File: src/rtl/apb_ucpd_cc_attach.sv
// Type-C attach/detach detector fed by the debounced CC1/CC2 vstate codes.
// Tracks attach state, plug orientation and sticky per-line/attach change events.
module apb_ucpd_cc_attach #(
   parameter int MS_CNT_MAX = 999,
   parameter int TMR_W      = 8
) (
   input  logic             ic_clk,
   input  logic             ic_rst_n,
   input  logic [5:0]       clk_freq,
   input  logic [1:0]       cc_en,
   input  logic [1:0]       cc1_vstate,
   input  logic [1:0]       cc2_vstate,
   input  logic [TMR_W-1:0] t_ccdb_ms,
   input  logic [4:0]       t_pd_ms,
   input  logic [2:0]       evt_clr,
   input  logic [2:0]       evt_ie,
   output logic [2:0]       typec_evt,
   output logic             irq,
   output logic             attached,
   output logic             orient,
   output logic [1:0]       cc_state
);

   localparam int MS_W = (MS_CNT_MAX < 1) ? 1 : $clog2(MS_CNT_MAX + 1);
   localparam logic [MS_W-1:0] MS_LAST = MS_W'(MS_CNT_MAX);

   typedef enum logic [1:0] {
      ST_UNATTACHED  = 2'b00,
      ST_ATTACH_WAIT = 2'b01,
      ST_ATTACHED    = 2'b10,
      ST_DETACH_WAIT = 2'b11
   } cc_state_t;

   cc_state_t        state_q, state_d;
   logic             cand_q, cand_d;
   logic             orient_q;
   logic [5:0]       us_cnt;
   logic [MS_W-1:0]  ms_cnt;
   logic [TMR_W-1:0] timer;
   logic [TMR_W-1:0] timer_eff;
   logic [1:0]       prev_v1, prev_v2;
   logic [1:0]       v1, v2, active_v;
   logic [5:0]       us_last;
   logic             connect, cand, us_wrap, ms_tick;
   logic             wait_entry, att_evt;
   logic             ccdb_hit, pd_hit;

   assign v1       = cc_en[0] ? cc1_vstate : 2'd0;
   assign v2       = cc_en[1] ? cc2_vstate : 2'd0;
   assign connect  = (v1 != 2'd0) ^ (v2 != 2'd0);
   assign cand     = (v2 != 2'd0);
   assign active_v = orient_q ? v2 : v1;

   assign us_last   = (clk_freq == 6'd0) ? 6'd0 : clk_freq - 6'd1;
   assign us_wrap   = (us_cnt >= us_last);
   assign ms_tick   = us_wrap && (ms_cnt >= MS_LAST);
   // Timer value including this cycle's ms tick, so a wait of N ms ends on the Nth tick edge
   assign timer_eff = (ms_tick && (timer != {TMR_W{1'b1}})) ? timer + TMR_W'(1) : timer;
   assign ccdb_hit  = (timer == t_ccdb_ms) || (timer_eff == t_ccdb_ms);
   assign pd_hit    = (timer == TMR_W'(t_pd_ms)) || (timer_eff == TMR_W'(t_pd_ms));

   always_comb begin
      state_d    = state_q;
      cand_d     = cand_q;
      wait_entry = 1'b0;
      att_evt    = 1'b0;
      case (state_q)
         ST_UNATTACHED: begin
            if (connect) begin
               state_d    = ST_ATTACH_WAIT;
               cand_d     = cand;
               wait_entry = 1'b1;
            end
         end
         ST_ATTACH_WAIT: begin
            if (!connect || (cand != cand_q)) begin
               state_d = ST_UNATTACHED;
            end else if (ccdb_hit) begin
               state_d = ST_ATTACHED;
               att_evt = 1'b1;
            end
         end
         ST_ATTACHED: begin
            if (active_v == 2'd0) begin
               state_d    = ST_DETACH_WAIT;
               wait_entry = 1'b1;
            end
         end
         ST_DETACH_WAIT: begin
            if (active_v != 2'd0) begin
               state_d = ST_ATTACHED;
            end else if (pd_hit) begin
               state_d = ST_UNATTACHED;
               att_evt = 1'b1;
            end
         end
         default: state_d = ST_UNATTACHED;
      endcase
   end

   always_ff @(posedge ic_clk or negedge ic_rst_n) begin
      if (!ic_rst_n) begin
         state_q   <= ST_UNATTACHED;
         cand_q    <= 1'b0;
         orient_q  <= 1'b0;
         us_cnt    <= '0;
         ms_cnt    <= '0;
         timer     <= '0;
         prev_v1   <= 2'd0;
         prev_v2   <= 2'd0;
         typec_evt <= 3'b000;
         irq       <= 1'b0;
      end else begin
         state_q <= state_d;
         cand_q  <= cand_d;
         if ((state_q == ST_ATTACH_WAIT) && (state_d == ST_ATTACHED)) begin
            orient_q <= cand_q;
         end
         if (wait_entry) begin
            us_cnt <= '0;
            ms_cnt <= '0;
            timer  <= '0;
         end else begin
            us_cnt <= us_wrap ? 6'd0 : us_cnt + 6'd1;
            if (us_wrap) begin
               ms_cnt <= (ms_cnt >= MS_LAST) ? '0 : ms_cnt + MS_W'(1);
            end
            timer <= timer_eff;
         end
         prev_v1 <= v1;
         prev_v2 <= v2;
         // New events are ORed in after the clear so a same-cycle set wins
         typec_evt <= (typec_evt & ~evt_clr) | {att_evt, (v2 != prev_v2), (v1 != prev_v1)};
         irq       <= |(typec_evt & evt_ie);
      end
   end

   assign attached = state_q[1];
   assign orient   = orient_q;
   assign cc_state = state_q;

endmodule

File: config.mk
export PLATFORM = ihp-sg13g2
export DESIGN_NAME = apb_ucpd_cc_attach
export DESIGN_NICKNAME = d
export VERILOG_FILES = /design/src/rtl/apb_ucpd_cc_attach.sv
export SDC_FILE = /design/constraint.sdc
export NUM_CORES = 1
export LEC_CHECK = 0
export BUFFER_PORTS_ARGS = -buffer_cell sg13g2_buf_1
export CORE_ASPECT_RATIO = 0.5
export CORE_MARGIN = 20
export CORE_UTILIZATION = 30
export CTS_BUF_LIST = sg13g2_buf_4
export DETAILED_ROUTE_END_ITERATION = 7
export GPL_TIMING_DRIVEN = 0
export PLACE_DENSITY = 0.54
export REMOVE_ABC_BUFFERS = 1
export SYNTH_ARGS = -nofsm -noshare
export SYNTH_HDL_FRONTEND = slang
export SYNTH_SLANG_ARGS = --single-unit
File: constraint.sdc
create_clock -name ic_clk -period 2.3 [get_ports ic_clk]
set_input_delay 0.345 -clock ic_clk [delete_from_list [all_inputs] [get_ports ic_clk]]
set_output_delay 0.345 -clock ic_clk [all_outputs]
set_load 0.02 [all_outputs]
File: ihp-sg13g2_excerpts/config.mk
# From ihp-sg13g2/config.mk (excerpt)
# A value set with ?= is a default, which the design's own settings replace.
export DONT_USE_CELLS += \
sg13g2_lgcp_1 \
sg13g2_sighold \
sg13g2_slgcp_1 \
sg13g2_dfrbp_2
export CORE_MARGIN ?= 17.5
export PLACE_DENSITY ?= 0.65
export MIN_ROUTING_LAYER    ?= Metal2
export MAX_ROUTING_LAYER    ?= Metal5
File: ihp-sg13g2_excerpts/tech.lef
# From ihp-sg13g2/lef/sg13g2_tech.lef (excerpt)
LAYER Metal2
  TYPE ROUTING ;
  DIRECTION VERTICAL ;
  PITCH 0.48 ;
  WIDTH 0.20 ;
END Metal2
LAYER Metal3
  TYPE ROUTING ;
  DIRECTION HORIZONTAL ;
  PITCH 0.42 ;
  WIDTH 0.20 ;
END Metal3
LAYER Metal4
  TYPE ROUTING ;
  DIRECTION VERTICAL ;
  PITCH 0.48 ;
  WIDTH 0.20 ;
END Metal4
LAYER Metal5
  TYPE ROUTING ;
  DIRECTION HORIZONTAL ;
  PITCH 0.42 ;
  WIDTH 0.20 ;
END Metal5
# From ihp-sg13g2/lef/sg13g2_stdcell.lef (excerpt)
SITE CoreSite
  CLASS CORE ;
  SIZE 0.48 BY 3.78 ;
END CoreSite
File: ihp-sg13g2_excerpts/setRC.tcl
# From ihp-sg13g2/setRC.tcl (excerpt)
# Resistance in kohm and capacitance in pF, per um of wire. Final timing uses extracted values instead.
set_layer_rc -layer Metal2 -resistance 2.53519E-03 -capacitance 1.69121E-04
set_layer_rc -layer Metal3 -resistance 1.54329E-03 -capacitance 1.82832E-04
set_layer_rc -layer Metal4 -resistance 6.31424E-04 -capacitance 1.66454E-04
set_layer_rc -layer Metal5 -resistance 6.84051E-04 -capacitance 8.57431E-05
set_wire_rc -signal -resistance 2.07259E-03 -capacitance 1.73072E-04
set_wire_rc -clock -resistance 2.48603E-03 -capacitance 1.44812E-04
File: ihp-sg13g2_excerpts/cells.lib
/* An excerpt, not the whole library; the values are those that the flow read. It holds, for a
   selection of cell families, the type with the most instances after synthesis of run 1. It also
   covers part of the worst setup path after layout of run 1. Delay tables are given for some arcs
   of that path, cut to the rows and columns near its slews and loads. Of an arc's conditions, only
   those that set its delay on the path are kept. The other tables are samples, cut to their first
   index points. Other cells, attributes and tables are omitted. */
/* ihp-sg13g2/lib/sg13g2_stdcell_typ_1p20V_25C.lib */
library (sg13g2_stdcell_typ_1p20V_25C) {
  delay_model : table_lookup;
  capacitive_load_unit (1,pf);
  leakage_power_unit : "1pW";
  time_unit : "1ns";
  voltage_unit : "1V";
  input_threshold_pct_fall : 50;
  input_threshold_pct_rise : 50;
  nom_temperature : 25;
  nom_voltage : 1.2;
  output_threshold_pct_fall : 50;
  output_threshold_pct_rise : 50;
  slew_lower_threshold_pct_fall : 20;
  slew_lower_threshold_pct_rise : 20;
  slew_upper_threshold_pct_fall : 80;
  slew_upper_threshold_pct_rise : 80;
  operating_conditions (sg13g2_stdcell_typ_1p20V_25C) {
    process : 1;
    temperature : 25;
    voltage : 1.2;
  }
  lu_table_template (TIMING_DELAY_7x7ds1) {
    variable_1 : input_net_transition;
    variable_2 : total_output_net_capacitance;
  }
  power_lut_template (passive_POWER_7x1ds1) {
    variable_1 : input_transition_time;
  }
  cell (sg13g2_a221oi_1) {
    area : 14.5152;
    pin (Y) {
      direction : "output";
      function : "!((A1*A2)+(B1*B2)+C1)";
      timing () {
        related_pin : "A2";
        timing_sense : negative_unate;
        timing_type : combinational;
        when : "(A1 * B1 * !B2 * !C1)";
        cell_rise (TIMING_DELAY_7x7ds1) {
          index_1 ("0.0966, 0.174");
          index_2 ("0.001, 0.0234");
          values ( \
            "0.148888, 0.349803", \
            "0.16945, 0.373222" \
          );
        }
      }
      timing () {
        related_pin : "C1";
        timing_sense : negative_unate;
        timing_type : combinational;
        when : "(!A1 * !A2 * B1 * !B2)";
        cell_fall (TIMING_DELAY_7x7ds1) {
          index_1 ("0.0966, 0.174, 0.3294");
          index_2 ("0.001, 0.0234");
          values ( \
            "0.0502462, 0.123242", \
            "0.0637931, 0.158347", \
            "0.0815354, 0.211204" \
          );
        }
      }
    }
    pin (A1) {
      direction : "input";
      capacitance : 0.00296655;
    }
    pin (A2) {
      direction : "input";
      capacitance : 0.00300247;
    }
    pin (B1) {
      direction : "input";
      capacitance : 0.00292453;
    }
    pin (B2) {
      direction : "input";
      capacitance : 0.00302059;
    }
    pin (C1) {
      direction : "input";
      capacitance : 0.0028559;
    }
  }
  cell (sg13g2_buf_1) {
    area : 7.2576;
    pin (X) {
      direction : "output";
      function : "A";
      timing () {
        related_pin : "A";
        timing_sense : positive_unate;
        timing_type : combinational;
        cell_fall (TIMING_DELAY_7x7ds1) {
          index_1 ("0.0186, 0.0966, 0.174");
          index_2 ("0.001, 0.0234, 0.039");
          values ( \
            "0.0526983, 0.107891, 0.142774", \
            "0.0854813, 0.142136, 0.177085", \
            "0.105421, 0.163464, 0.198522" \
          );
        }
      }
    }
    pin (A) {
      direction : "input";
      capacitance : 0.00226339;
    }
  }
  cell (sg13g2_buf_2) {
    area : 9.072;
    pin (X) {
      direction : "output";
      function : "A";
      timing () {
        related_pin : "A";
        timing_sense : positive_unate;
        timing_type : combinational;
        cell_rise (TIMING_DELAY_7x7ds1) {
          index_1 ("0.0186, 0.0966");
          index_2 ("0.001, 0.0468");
          values ( \
            "0.0560683, 0.126202", \
            "0.0935084, 0.164723" \
          );
        }
      }
    }
    pin (A) {
      direction : "input";
      capacitance : 0.00261926;
    }
  }
  cell (sg13g2_dfrbpq_1) {
    area : 48.9888;
    cell_leakage_power : 510.516;
    pin (Q) {
      direction : "output";
      function : "IQ";
    }
    pin (CLK) {
      direction : "input";
      capacitance : 0.00276968;
      internal_power () {
        rise_power (passive_POWER_7x1ds1) {
          index_1 ("0.0186, 0.0966");
          values ( \
            "0.0110468, 0.0106605" \
          );
        }
      }
    }
    pin (D) {
      direction : "input";
      capacitance : 0.00141962;
    }
    pin (RESET_B) {
      direction : "input";
      capacitance : 0.00508666;
    }
    ff (IQ,IQN) {
      clear : "RESET_B'";
      clocked_on : "CLK";
      next_state : "D";
    }
  }
  cell (sg13g2_nand2_1) {
    area : 7.2576;
    cell_leakage_power : 81.2456;
    pin (Y) {
      direction : "output";
      function : "!(A*B)";
      timing () {
        related_pin : "A";
        timing_sense : negative_unate;
        timing_type : combinational;
        cell_rise (TIMING_DELAY_7x7ds1) {
          index_1 ("0.0186, 0.0966, 0.174");
          index_2 ("0.001, 0.0234");
          values ( \
            "0.022718, 0.0868603", \
            "0.0437056, 0.129513", \
            "0.0541793, 0.163308" \
          );
        }
      }
    }
    pin (A) {
      direction : "input";
      capacitance : 0.00288593;
    }
    pin (B) {
      direction : "input";
      capacitance : 0.00297812;
    }
  }
  cell (sg13g2_nor2_1) {
    area : 7.2576;
    cell_leakage_power : 82.9235;
    pin (Y) {
      direction : "output";
      function : "!(A+B)";
    }
    pin (A) {
      direction : "input";
      capacitance : 0.00304068;
    }
    pin (B) {
      direction : "input";
      capacitance : 0.00291906;
    }
  }
  cell (sg13g2_nor3_1) {
    area : 9.072;
    pin (Y) {
      direction : "output";
      function : "!(A+B+C)";
      timing () {
        related_pin : "C";
        timing_sense : negative_unate;
        timing_type : combinational;
        cell_rise (TIMING_DELAY_7x7ds1) {
          index_1 ("0.0186, 0.0966");
          index_2 ("0.001, 0.0234");
          values ( \
            "0.05497, 0.255903", \
            "0.079928, 0.28532" \
          );
        }
      }
    }
    pin (A) {
      direction : "input";
      capacitance : 0.00301098;
    }
    pin (B) {
      direction : "input";
      capacitance : 0.00302226;
    }
    pin (C) {
      direction : "input";
      capacitance : 0.00289876;
    }
  }
  cell (sg13g2_o21ai_1) {
    area : 9.072;
    cell_leakage_power : 126.64;
    pin (Y) {
      direction : "output";
      function : "!((A1+A2)*B1)";
    }
    pin (A1) {
      direction : "input";
      capacitance : 0.00337155;
    }
    pin (A2) {
      direction : "input";
      capacitance : 0.0033406;
    }
    pin (B1) {
      direction : "input";
      capacitance : 0.00320963;
    }
  }
  cell (sg13g2_or4_1) {
    area : 14.5152;
    pin (X) {
      direction : "output";
      function : "(A+B+C+D)";
      timing () {
        related_pin : "A";
        timing_sense : positive_unate;
        timing_type : combinational;
        cell_fall (TIMING_DELAY_7x7ds1) {
          index_1 ("0.0186, 0.0966");
          index_2 ("0.001, 0.0234, 0.039");
          values ( \
            "0.186325, 0.273292, 0.314355", \
            "0.21251, 0.299456, 0.341238" \
          );
        }
      }
    }
    pin (A) {
      direction : "input";
      capacitance : 0.00258785;
    }
    pin (B) {
      direction : "input";
      capacitance : 0.00249715;
    }
    pin (C) {
      direction : "input";
      capacitance : 0.00246439;
    }
    pin (D) {
      direction : "input";
      capacitance : 0.00238229;
    }
  }
}
# Cells and area after synthesis of run 1, for the excerpt's cell types
# synth_cell_usage
cell_type,n,area_um2
o21ai_1,37,335.7
dfrbpq_1,36,1763.6
nor2_1,31,225.0
nand2_1,28,203.2
nor3_1,10,90.7
buf_1,8,58.1
a221oi_1,4,58.1
or4_1,1,14.5
other types (23),173,1930.3
all cells,328,4679.1

# Worst setup path after layout of run 1, arc by arc
# Loads are pin plus wire capacitance. Wire resistance can move a delay away from a plain table lookup.
# layout_launch
kind,input -> register
input_arrival_ns,0.3450
# layout_path_arcs
cell_type,pins,edge_in_out,wire_delay_in_ns,in_slew_ns,load_pF,arc_delay_ns,out_arrival_ns
buf_1,A to X,fall to fall,0.0000,0.0001,0.0266,0.1068,0.4519
or4_1,A to X,fall to fall,0.0001,0.0882,0.0158,0.2668,0.7188
nor3_1,C to Y,fall to rise,0.0001,0.0839,0.0047,0.1100,0.8289
a221oi_1,C1 to Y,rise to fall,0.0000,0.1043,0.0152,0.0989,0.9278
a221oi_1,A2 to Y,fall to rise,0.0003,0.1356,0.0088,0.2293,1.1575
nand2_1,B to Y,rise to fall,0.0000,0.1747,0.0130,0.1393,1.2968
nand2_1,A to Y,fall to rise,0.0002,0.1122,0.0037,0.0566,1.3536
buf_1,A to X,rise to rise,0.0000,0.0440,0.0351,0.1584,1.5120
buf_1,A to X,rise to rise,0.0000,0.1484,0.0212,0.1570,1.6691
buf_2,A to X,rise to rise,0.0001,0.0948,0.0390,0.1514,1.8205
nand2b_1,B to Y,rise to fall,0.0005,0.0890,0.0145,0.1223,1.9433
buf_1,A to X,fall to fall,0.0002,0.0993,0.0110,0.1114,2.0550
nor3_1,C to Y,fall to rise,0.0002,0.0443,0.0034,0.0848,2.1400
a21o_1,B1 to X,rise to rise,0.0000,0.0858,0.0032,0.0888,2.2287
# layout_path_end
arrival_time_ns,2.2288
t_required_ns,2.4130
path_slack_ns,0.1842

==> key figures, run 1 <==
Floorplan
  • Well tap count: 0
  • Initial core utilization: 31.9%
  • Core Area: 0.0146 mm^2
  • Ports: 41
  • Die outline area: 0.0278 mm^2
  • Die span in y: 128 um
  • Die Span X: 217 um
  • Number of placement rows: 22

Detailed routing
  • 1st-pass router iterations: 4
  • Initial drt markers: 110
  • Vias per Instance: 6.12
  • Via count: 2373
  • Wirelength per Cell: 23.5 um
  • Final wirelength: 9.12 mm
  • Post-route DRC violation count: 0
  • Post-DRT Antenna Nets: 0

Synth
  • Mean instance size in the synthesized netlist: 14.3 um^2
  • Register area share after synthesis: 37.7%
  • Number of distinct standard cells referenced by the synthesized netlist: 31
  • #FFs+latches synth: 36
  • Post-Synthesis Cell Area: 0.00468 mm^2
  • Post-synth top area share: 37.7%
  • Dominant cell type by area after synthesis: sg13g2_dfrbpq_1
  • Synth area leaders: sg13g2_dfrbpq_1 38%, sg13g2_o21ai_1 7.2%, sg13g2_xnor2_1 6.5%, sg13g2_nor2_1 4.8%, sg13g2_nand2_1 4.3%
  • Cells after synthesis: 328
  • Ys Warns: 1

Power
  • Final Total Pwr: 0.00163 W
  • Maximum VDD drop: 1970 uV
  • Pleak: 602 nW
  • Power per cell area: 316 mW/mm^2

Cells and area
  • Leading cell types in the layout, fill and taps excluded: 56 x sg13g2_buf_1, 37 x sg13g2_o21ai_1, 36 x sg13g2_dfrbpq_1
  • Final Net Count: 419
  • Fin area: 0.00515 mm^2
  • Layout cell share with drive strength beyond 1: 5.41%
  • Final cell count without fillers: 388
  • Leading cell type in the layout, fill and taps excluded: sg13g2_buf_1
  • Relative area change from synthesis to final layout: 10.1%
  • Number of diodes: 0

Worst setup path
  • Crit path required time: 2.41 ns
  • Kind of capture point of the worst setup path: flip-flop
  • Maximum fanout along the worst path: 8
  • Category of the critical setup timing path: primary input to flip-flop
  • Max stage delay cell, worst path: sg13g2_or4_1
  • Maximum single-stage delay on the critical path: 0.27 ns
  • Family with the most delay on the worst path: simple AND/OR/NAND/NOR gates
  • Cells traversed along the worst timing path: buf_1 -> or4_1 -> nor3_1 -> a221oi_1 -> a221oi_1 -> nand2_1 -> nand2_1 -> buf_1 -> buf_1 -> buf_2 -> nand2b_1 -> buf_1 -> nor3_1 -> a21o_1
  • Number of buffer and inverter stages on the critical path: 5
  • Most common cell on crit path: sg13g2_buf_1
  • Launching element type of the critical path: primary input
  • Crit path arrival time: 2.23 ns

STA
  • Endpoints failing hold: 0
  • Max-fanout violation count: 0
  • Highest Clock Rate: 473 MHz
  • Actual transition at the worst max-transition pin: 0.267 ns
  • Normalized max-slew margin: 89.4%
  • Final clock period utilization by the worst path: 92.0%
  • Final Slew Violations: 0
  • Total of endpoints with negative setup slack in the final report: 0
  • Final setup skew: 0.00691 ns
  • Minimum clock period after layout: 2.12 ns
  • Slack of the critical path: 0.184 ns
  • Setup repair after global routing missed its margin: no

CTS
  • Reg clk slew, reported paths: 0.05 ns
  • Maximum clock insertion buffer count: 2
  • Hold_buf cts: 0
  • Count of H-tree levels built during CTS: 3
  • Clock Tree Root: sg13g2_buf_4
  • Clock latency reported for the late side of the worst-skew pair: 0.23 ns
  • Sink count of the clock tree: 36
  • TritonCTS clock tree: done
  • Number of CTS-inserted buffers: 9

Place
  • Estimated wirelength of the detail-placed design: 7.10 mm
  • Buffers added on ports: 40
  • Worst slack, placed: -0.430 ns
  • Number of cells in the design after placement: 371
  • Placer's final routability congestion estimate: 0.481
  • Standard cell area after detailed placement: 0.00495 mm^2

Global route
  • Global routing usage summed across all routing layers: 4.53%
  • First-pass GRT wire length: 14.6 mm
  • Number of global-route vias before repair: 2446
  • Metal3 track demand over resource: 7.32%
  • Metal4 Resource Use GR: 0%
  • Metal2 Resource Use GR: 11.3%
  • Largest net degree at the start of global routing: 9
  • GR peak layer: Metal2
  • Initial antenna violation count: 0
  • Remaining Overflow, GRT: 0

Status
  • Run status: finished clean

Hold path
  • Type of the worst min-delay path: primary input to flip-flop

Run
  • Total of max-cap violations: 0
==> cells by family (layout without fill, tap and decap cells) <==
group	Yosys count	after routing	synth area share [%]
simple gates	162	162	32.0
xor+xnor	32	32	9.93
mux	4	4	1.67
flops	36	36	37.7
compound gates	68	68	14.4
buf+inv	26	86	4.30
==> area by class of cell <==
| cell class | count | area, um^2 |
|---|---|---|
| timing repair buffer | 59 | 434 |
| sequential | 36 | 1760 |
| multi-input combinational | 266 | 2730 |
| fill | 1001 | 9500 |
| clock inverter | 4 | 21.8 |
| clock buffer | 9 | 131 |
| inverter | 14 | 76.2 |
==> Yosys cell counts <==
cell              n
sg13g2_o21ai_1   37
sg13g2_dfrbpq_1  36
sg13g2_nor2_1    31
sg13g2_nand2_1   28
sg13g2_xnor2_1   21
sg13g2_nand2b_1  17
sg13g2_and2_1    16
sg13g2_nand3_1   16
sg13g2_a21oi_1   15
sg13g2_inv_1     14
sg13g2_xor2_1    11
sg13g2_nor3_1    10
sg13g2_buf_1      8
sg13g2_a21o_1     7
sg13g2_nand4_1    7
sg13g2_nor4_1     6
sg13g2_a22oi_1    5
sg13g2_nor2b_1    5
sg13g2_or2_1      5
sg13g2_or3_1      5
sg13g2_a221oi_1   4
sg13g2_and3_1     4
sg13g2_nand3b_1   4
sg13g2_and4_1     3
sg13g2_buf_4      3
sg13g2_mux2_2     3
sg13g2_nor4_2     3
sg13g2_buf_8      1
sg13g2_mux2_1     1
sg13g2_or3_2      1
sg13g2_or4_1      1
==> sequential cells by signal, summed over array words and instances (netlist names) <==
name / flops
ms_cnt: 10
timer: 8
us_cnt: 6
typec_evt: 3
cc_state: 2
prev_v1: 2
prev_v2: 2
cand_q: 1
irq: 1
orient: 1
==> worst reg2reg max path, stage delays in order, from the launching register on <==
cell,delay (ns)
sg13g2_dfrbpq_1,0.18
sg13g2_buf_1,0.16
sg13g2_nand2_1,0.14
sg13g2_nor2_1,0.10
sg13g2_nand3b_1,0.12
sg13g2_nor4_1,0.20
sg13g2_a21o_1,0.26
sg13g2_a21oi_1,0.11
sg13g2_nor4_2,0.17
sg13g2_nor4_2,0.09
sg13g2_o21ai_1,0.21
sg13g2_mux2_1,0.20
==> routing by layer <==
layer | routed length [um] | up-vias
Metal3 | 4010 | 31
Metal2 | 4980 | 1051
Metal5 | 0 | -
Metal1 | - | 1291
Metal4 | 124 | 0
==> power by group <==
| group | switching (W) | internal [W] |
|---|---|---|
| combinational | 0.000183 | 0.000125 |
| clock | 0.000154 | 0.000149 |
| sequential | 0.0000606 | 0.000958 |
| total | 0.000397 | 0.00123 |
==> through the flow <==
step	TNS, ns	hold slack, ns	util [%]
detailed placement	-3.35	0.302	33.8
global placement	-3.65	0.297	33.1
CTS	0	0.259	35.0
global route	0	0.256	35.2
finish	0	0.281	35.2
floorplan	0	0.279	-
==> worst paths after layout <==
check	start	end	slack, ns	depth (start not counted)
setup / recovery	clk_freq[1]	ms_cnt[4]$_DFFE_PN0P_	0.18	14
hold / removal	evt_ie[0]	irq$_DFF_PN0_	0.28	3
setup reg to reg	timer[3]$_DFF_PN0_	orient$_DFFE_PN0P_	0.26	11
hold reg to reg	typec_evt[0]$_DFF_PN0_	irq$_DFF_PN0_	0.30	2
max in group asynchronous	ic_rst_n	timer[7]$_DFF_PN0_	1.30	4
min in group asynchronous	ic_rst_n	ms_cnt[9]$_DFFE_PN0P_	0.46	2
==> timing repair <==
item / CTS / global route
pin swaps: 0 / 1
gates resized for setup: 1 / 3
setup endpoints to repair: 8 / 11
setup buffers: 2 / 2
Note: power is estimated with default switching activity, not from simulation.
==> run 2, diff against run 1 <==
--- a/config.mk
+++ b/config.mk
@@ -13,7 +13,6 @@
 export DETAILED_ROUTE_END_ITERATION = 7
 export GPL_TIMING_DRIVEN = 0
 export PLACE_DENSITY = 0.54
-export REMOVE_ABC_BUFFERS = 1
 export SYNTH_ARGS = -nofsm -noshare
 export SYNTH_HDL_FRONTEND = slang
 export SYNTH_SLANG_ARGS = --single-unit
==> key figures, run 2 (synthesis gave the netlist of run 1 again) <==
STA
  • Endpoints failing hold: 0
  • Sum of negative setup slack: 0 ns
  • Actual transition at the worst max-transition pin: 0.257 ns
  • Final clock period utilization by the worst path: 89.1%
  • Max-fanout violation count: 0
  • Hold slack: 0.279 ns
  • Final Slew Violations: 0
  • Setup repair after global routing missed its margin: no
  • Total of endpoints with negative setup slack in the final report: 0
  • Minimum clock period after layout: 2.05 ns
  • Slack of the critical path: 0.250 ns
  • Final setup skew: 0.00858 ns
  • Normalized max-slew margin: 89.7%
  • Highest Clock Rate: 488 MHz

Detailed routing
  • Initial drt markers: 82
  • Vias per Instance: 5.80
  • Routed length on Metal3: 3.81 mm
  • Wirelength per Cell: 22.8 um
  • Routed wl Metal4: 7 um
  • 1st-pass router iterations: 4
  • Post-DRT Antenna Nets: 0
  • Post-route DRC violation count: 0
  • Wl on Metal2: 5.20 mm
  • Via count: 2290
  • Final wirelength: 9.01 mm

CTS
  • Number of CTS-inserted buffers: 9
  • Count of H-tree levels built during CTS: 3
  • Sink count of the clock tree: 36
  • TritonCTS clock tree: done
  • Hold_buf cts: 0
  • Clock Tree Root: sg13g2_buf_4
  • Reg clk slew, reported paths: 0.04 ns
  • Maximum clock insertion buffer count: 2
  • Clock latency reported for the late side of the worst-skew pair: 0.23 ns

Cells and area
  • Fin area: 0.00524 mm^2
  • Fill cell count: 992
  • Top Registers: ms_cnt x10, timer x8, us_cnt x6
  • Final Net Count: 426
  • Layout cell share with drive strength beyond 1: 5.57%
  • Flip-flop count of the largest register after layout: 10
  • Number of diodes: 0
  • Largest Register: ms_cnt
  • Leading cell types in the layout, fill and taps excluded: 62 x sg13g2_buf_1, 37 x sg13g2_o21ai_1, 36 x sg13g2_dfrbpq_1
  • Relative area change from synthesis to final layout: 12.0%
  • Leading cell type in the layout, fill and taps excluded: sg13g2_buf_1

Floorplan
  • Die Span X: 217 um
  • Initial core utilization: 31.9%
  • Number of placement rows: 22
  • Ports: 41
  • Die outline area: 0.0278 mm^2
  • Well tap count: 0
  • Core Area: 0.0146 mm^2
  • Die span in y: 128 um

Worst setup path
  • Reg-to-reg slack, setup: 0.30 ns
  • Crit path arrival time: 2.16 ns
  • Maximum fanout along the worst path: 8
  • Crit path required time: 2.41 ns
  • Kind of capture point of the worst setup path: flip-flop
  • Category of the critical setup timing path: primary input to flip-flop
  • Launching element type of the critical path: primary input

Place
  • Buffers added on ports: 40
  • Estimated wirelength of the detail-placed design: 7.13 mm
  • Placer's final routability congestion estimate: 0.458
  • Worst slack, placed: -0.0526 ns
  • Standard cell area after detailed placement: 0.00506 mm^2

Status
  • Run status: finished clean

Global route
  • Initial antenna violation count: 0
  • Global routing usage summed across all routing layers: 4.62%
  • Remaining Overflow, GRT: 0
  • First-pass GRT wire length: 15.3 mm
  • Largest net degree at the start of global routing: 9
  • Number of global-route vias before repair: 2520

Power
  • Pint: 0.00123 W
  • Part of the power in combinational logic: 18.3%
  • Net switching power of the design: 0.000387 W
  • Power per cell area: 308 mW/mm^2
  • Final Total Pwr: 0.00161 W
  • Maximum VDD drop: 2640 uV
  • Sw Ratio: 24.0%
  • Flop pwr share: 63.2%
  • Part of the power in the clock network: 18.4%
  • Pleak: 600 nW

Run
  • Total of max-cap violations: 0

Hold path
  • Type of the worst min-delay path: primary input to flip-flop

Synth
  • Syn_nets: 361
## run 2: timing repair
| action | in CTS | in global routing |
|---|---|---|
| resized for setup | 0 | 2 |
| endpoints found under the setup margin | 0 | 1 |
| setup buffers | 0 | 1 |
## run 2: through the flow
stage,std cells,utilization [%]
after global placement,368,33.9
after global routing,395,35.8
after floorplan,328,-
after CTS,394,35.6
final,395,35.8
after detailed placement,381,34.6
## run 2: power groups by stage
stage	Combinational, W	Sequential [W]	Clock, W
after floorplan	0.000197	0.00102	0
after global placement	0.000284	0.00103	0
after detailed placement	0.000297	0.00103	0
after CTS	0.000299	0.00102	0.000310
after global routing	0.000336	0.00103	0.000335
final	0.000296	0.00102	0.000298
## run 2: final cells by class
type,instances,area (um^2),share of cell area [%]
multi-input cells,266,2730,52.1
inverters,14,76.2,1.45
clock buffers,9,131,2.49
flip-flops and latches,36,1760,33.7
plain buffers,12,125,2.39
clock inverters,4,21.8,0.416
repair buffers,54,392,7.48
## run 2: worst max-delay path, cell delays in order
cell	delay [ns]
sg13g2_buf_1	0.12
sg13g2_or4_1	0.25
sg13g2_o21ai_1	0.22
sg13g2_nand4_1	0.13
sg13g2_or3_1	0.15
sg13g2_o21ai_1	0.10
sg13g2_buf_4	0.14
sg13g2_nand4_1	0.11
sg13g2_and3_1	0.12
sg13g2_nor4_2	0.18
sg13g2_o21ai_1	0.13
sg13g2_mux2_1	0.16
## run 2: worst paths after layout
kind                                         from               endpoint  cells after the start
max                                   clk_freq[2]     orient$_DFFE_PN0P_                     12
min                                     evt_ie[0]          irq$_DFF_PN0_                      3
max reg2reg                    timer[0]$_DFF_PN0_     orient$_DFFE_PN0P_                     13
min reg2reg                typec_evt[0]$_DFF_PN0_          irq$_DFF_PN0_                      2
max in group asynchronous                ic_rst_n     timer[7]$_DFF_PN0_                      3
min in group asynchronous                ic_rst_n  ms_cnt[8]$_DFFE_PN0P_                      2
## run 2: metal layers
| metal | vias to the layer above | part of all wire (%) | global-route usage [%] |
|---|---|---|---|
| Metal4 | 0 | 0.078 | 0 |
| Metal5 | - | 0 | 0 |
| Metal1 | 1298 | - | - |
| Metal2 | 990 | 58 | 11.9 |
| Metal3 | 2 | 42 | 7.26 |
==> run 3, diff against run 2 <==
--- a/config.mk
+++ b/config.mk
@@ -5,6 +5,7 @@
 export SDC_FILE = /design/constraint.sdc
 export NUM_CORES = 1
 export LEC_CHECK = 0
+export ABC_AREA = 1
 export BUFFER_PORTS_ARGS = -buffer_cell sg13g2_buf_1
 export CORE_ASPECT_RATIO = 0.5
 export CORE_MARGIN = 20
@@ -12,7 +13,7 @@
 export CTS_BUF_LIST = sg13g2_buf_4
 export DETAILED_ROUTE_END_ITERATION = 7
 export GPL_TIMING_DRIVEN = 0
-export PLACE_DENSITY = 0.54
+export PLACE_DENSITY = 0.55
 export SYNTH_ARGS = -nofsm -noshare
 export SYNTH_HDL_FRONTEND = slang
 export SYNTH_SLANG_ARGS = --single-unit
==> key figures, run 3 <==
Power
  • Net switching power of the design: 0.000368 W
  • Sw Ratio: 23.3%
  • Flop pwr share: 63.8%
  • Final Total Pwr: 0.00158 W
  • Part of the power in the clock network: 18.9%
  • Power per cell area: 339 mW/mm^2
  • Pleak: 540 nW
  • Maximum VDD drop: 6390 uV
  • Part of the power in combinational logic: 17.3%
  • Pint: 0.00121 W

Hold path
  • Worst hold path cell count: 1
  • Hold Crit Endpoint: us_cnt[0]$_DFF_PN0_
  • Hold path startpoint: us_cnt[0]$_DFF_PN0_
  • Type of the worst min-delay path: flip-flop to flip-flop

CTS
  • Number of setup buffers added after CTS: 0
  • Sink count of the clock tree: 36
  • Count of H-tree levels built during CTS: 3
  • Number of cells upsized or downsized after cts: 0
  • TritonCTS clock tree: done
  • Clock Tree Root: sg13g2_buf_4
  • Maximum clock insertion buffer count: 2
  • Number of CTS-inserted buffers: 9
  • Hold_buf cts: 0
  • Reg clk slew, reported paths: 0.04 ns
  • Clock latency reported for the late side of the worst-skew pair: 0.22 ns

Worst setup path
  • Reg-to-reg startpoint: ms_cnt[0]$_DFFE_PN0P_
  • Crit path required time: 2.41 ns
  • Category of the critical setup timing path: flip-flop to flip-flop
  • Launching element type of the critical path: flip-flop
  • Path length in cells of the critical path: 19
  • End of the worst register-to-register path: orient$_DFFE_PN0P_
  • Crit path arrival time: 2.13 ns
  • Family with the most delay on the worst path: simple AND/OR/NAND/NOR gates
  • Reg-to-reg slack, setup: 0.27 ns
  • Worst reg2reg path depth: 19
  • Number of buffer and inverter stages on the critical path: 2
  • Maximum fanout along the worst path: 6
  • Maximum single-stage delay on the critical path: 0.27 ns
  • Kind of capture point of the worst setup path: flip-flop
  • Most common cell on crit path: sg13g2_nand2_2
  • Max stage delay cell, worst path: sg13g2_nand4_1
  • Cells traversed along the worst timing path: nand2_2 -> nor2_2 -> nor2_1 -> inv_1 -> nor2_1 -> nor2b_2 -> inv_1 -> a21oi_1 -> nand4_1 -> nor2_1 -> nand2_1 -> nand2_1 -> nand2_2 -> nor2_2 -> nand2_2 -> nand2_2 -> nand2_2 -> nand2_1 -> nand2_1

STA
  • Final setup skew: 0.00726 ns
  • Max-fanout violation count: 0
  • Final Slew Violations: 0
  • Final clock period utilization by the worst path: 88.1%
  • Sum of negative setup slack: 0 ns
  • Endpoints failing hold: 0
  • Total of endpoints with negative setup slack in the final report: 0
  • Highest Clock Rate: 493 MHz
  • Minimum clock period after layout: 2.03 ns
  • Normalized max-slew margin: 86.7%
  • Actual transition at the worst max-transition pin: 0.333 ns
  • Hold slack: 0.292 ns
  • Setup repair after global routing missed its margin: no

Detailed routing
  • Post-DRT Antenna Nets: 0
  • Via count: 2054
  • Wirelength per Cell: 20.4 um
  • Post-route DRC violation count: 0
  • Vias per Instance: 5.36
  • Initial drt markers: 63
  • 1st-pass router iterations: 4
  • Final wirelength: 7.80 mm

Floorplan
  • Die outline area: 0.0255 mm^2
  • Well tap count: 0
  • Core Area: 0.0132 mm^2
  • Die span in y: 123 um
  • Die Span X: 207 um
  • Ports: 41
  • Number of placement rows: 21
  • Initial core utilization: 31.6%

Global route
  • First-pass GRT wire length: 12.5 mm
  • Initial antenna violation count: 0
  • Largest net degree at the start of global routing: 9
  • Global routing usage summed across all routing layers: 4.28%
  • Remaining Overflow, GRT: 0
  • Number of global-route vias before repair: 2132

Cells and area
  • Layout cell share with drive strength beyond 1: 8.09%
  • Top Registers: ms_cnt x10, timer x8, us_cnt x6
  • Leading cell type in the layout, fill and taps excluded: sg13g2_nand2_1
  • Core utilization of the finished layout: 35.4%
  • Largest Register: ms_cnt
  • Flip-flop count of the largest register after layout: 10
  • Final Net Count: 414
  • Number of diodes: 0
  • Leading cell types in the layout, fill and taps excluded: 73 x sg13g2_nand2_1, 51 x sg13g2_inv_1, 49 x sg13g2_buf_1
  • Relative area change from synthesis to final layout: 12.0%
  • Final cell count without fillers: 383

Run
  • Total of max-cap violations: 0

Synth
  • Primary flip-flop cell chosen by synthesis mapping: sg13g2_dfrbpq_1
  • Register area share after synthesis: 42.4%
  • Post-Synthesis Cell Area: 0.00416 mm^2
  • Synth area leaders: sg13g2_dfrbpq_1 42%, sg13g2_nand2_1 13%, sg13g2_nor2_1 6.8%, sg13g2_inv_1 6.1%, sg13g2_nand3_1 4.1%
  • Number of distinct standard cells referenced by the synthesized netlist: 22
  • Mean instance size in the synthesized netlist: 12.9 um^2
  • Dominant cell type by area after synthesis: sg13g2_dfrbpq_1
  • #FFs+latches synth: 36
  • Post-synth top area share: 42.4%
  • Ranking of synthesized cells by instance count: 73 x sg13g2_nand2_1, 47 x sg13g2_inv_1, 39 x sg13g2_nor2_1
  • Cells after synthesis: 322
  • Ys Warns: 1
  • Syn_nets: 355
  • Cell with the most instances after synthesis: sg13g2_nand2_1

Status
  • Run status: finished clean

Place
  • Placer's final routability congestion estimate: 0.472
  • Number of cells in the design after placement: 370
  • Buffers added on ports: 40
  • Estimated wirelength of the detail-placed design: 6.34 mm
[run 3: cell count changes in the layout (fill, tap and decap cells not counted), sizes merged, moves of 5 or more]
cell and change:
nand2 +56, inv +34, o21ai -33, buf -17, nor2 +17, and2 -16, xnor2 -11, nand2b -10
nor3 +9, a21o -7, nor4 -6, or3 -6, or2 -5
[run 3: layout make-up]
class	instances	area, um^2
Buffer	1	7.26
Clock buffer	9	131
Clock inverter	4	21.8
Fill cell	906	8520
Inverter	48	263
Multi-Input combinational cell	237	2130
Sequential cell	36	1760
Timing Repair Buffer	48	348
[run 3: cells by family after synthesis]
| logic type | count (synthesis) | synth area share [%] |
|---|---|---|
| xor gates and xnor gates | 20 | 6.98 |
| and+or+nand+nor | 196 | 39.3 |
| buffers and inverters | 49 | 6.50 |
| DFF | 36 | 42.4 |
| AOI/OAI and AO/OA | 21 | 4.80 |
[run 3: power groups by stage]
stage,clock [W],sequential (W),combinational (W)
CTS,0.000311,0.00101,0.000278
global placement,0,0.00102,0.000267
floorplan,0,0.00102,0.000178
finish,0.000299,0.00101,0.000274
global route,0.000336,0.00102,0.000316
detailed placement,0,0.00102,0.000277
[run 3: worst reg2reg max path, stage delays in order (launching register included)]
cell and delay, ns:
sg13g2_dfrbpq_1 0.22, sg13g2_nand2_2 0.09, sg13g2_nor2_2 0.06, sg13g2_nor2_1 0.04, sg13g2_inv_1 0.04, sg13g2_nor2_1 0.04, sg13g2_nor2b_2 0.07, sg13g2_inv_1 0.04
sg13g2_a21oi_1 0.21, sg13g2_nand4_1 0.27, sg13g2_nor2_1 0.24, sg13g2_nand2_1 0.15, sg13g2_nand2_1 0.07, sg13g2_nand2_2 0.05, sg13g2_nor2_2 0.06, sg13g2_nand2_2 0.07
sg13g2_nand2_2 0.05, sg13g2_nand2_2 0.07, sg13g2_nand2_1 0.05, sg13g2_nand2_1 0.04
[run 3: per-layer routing]
metal	up-vias	wire [um]	global-route usage (%)
Metal1	1163	-	-
Metal2	866	4070	10.0
Metal3	25	3600	7.39
Metal4	0	128	0
Metal5	-	0	0
[run 3: stage by stage]
step	setup WS [ns]	cell area, um^2
after floorplan	0.477	4160
after global placement	0.0487	4450
after detailed placement	0.0668	4510
after CTS	0.276	4660
after global routing	0.0572	4660
final	0.273	4660
[run 3: how the worst max path moves through the flow]
stage / end / from / slack, ns
floorplan: orient$_DFFE_PN0P_ / clk_freq[1] / 0.48
detailed placement: orient$_DFFE_PN0P_ / clk_freq[0] / 0.07
global route: cc_state[0]$_DFF_PN0_ / ms_cnt[5]$_DFFE_PN0P_ / 0.06
CTS: orient$_DFFE_PN0P_ / ms_cnt[0]$_DFFE_PN0P_ / 0.28
finish: orient$_DFFE_PN0P_ / ms_cnt[0]$_DFFE_PN0P_ / 0.27
global placement: orient$_DFFE_PN0P_ / clk_freq[1] / 0.05
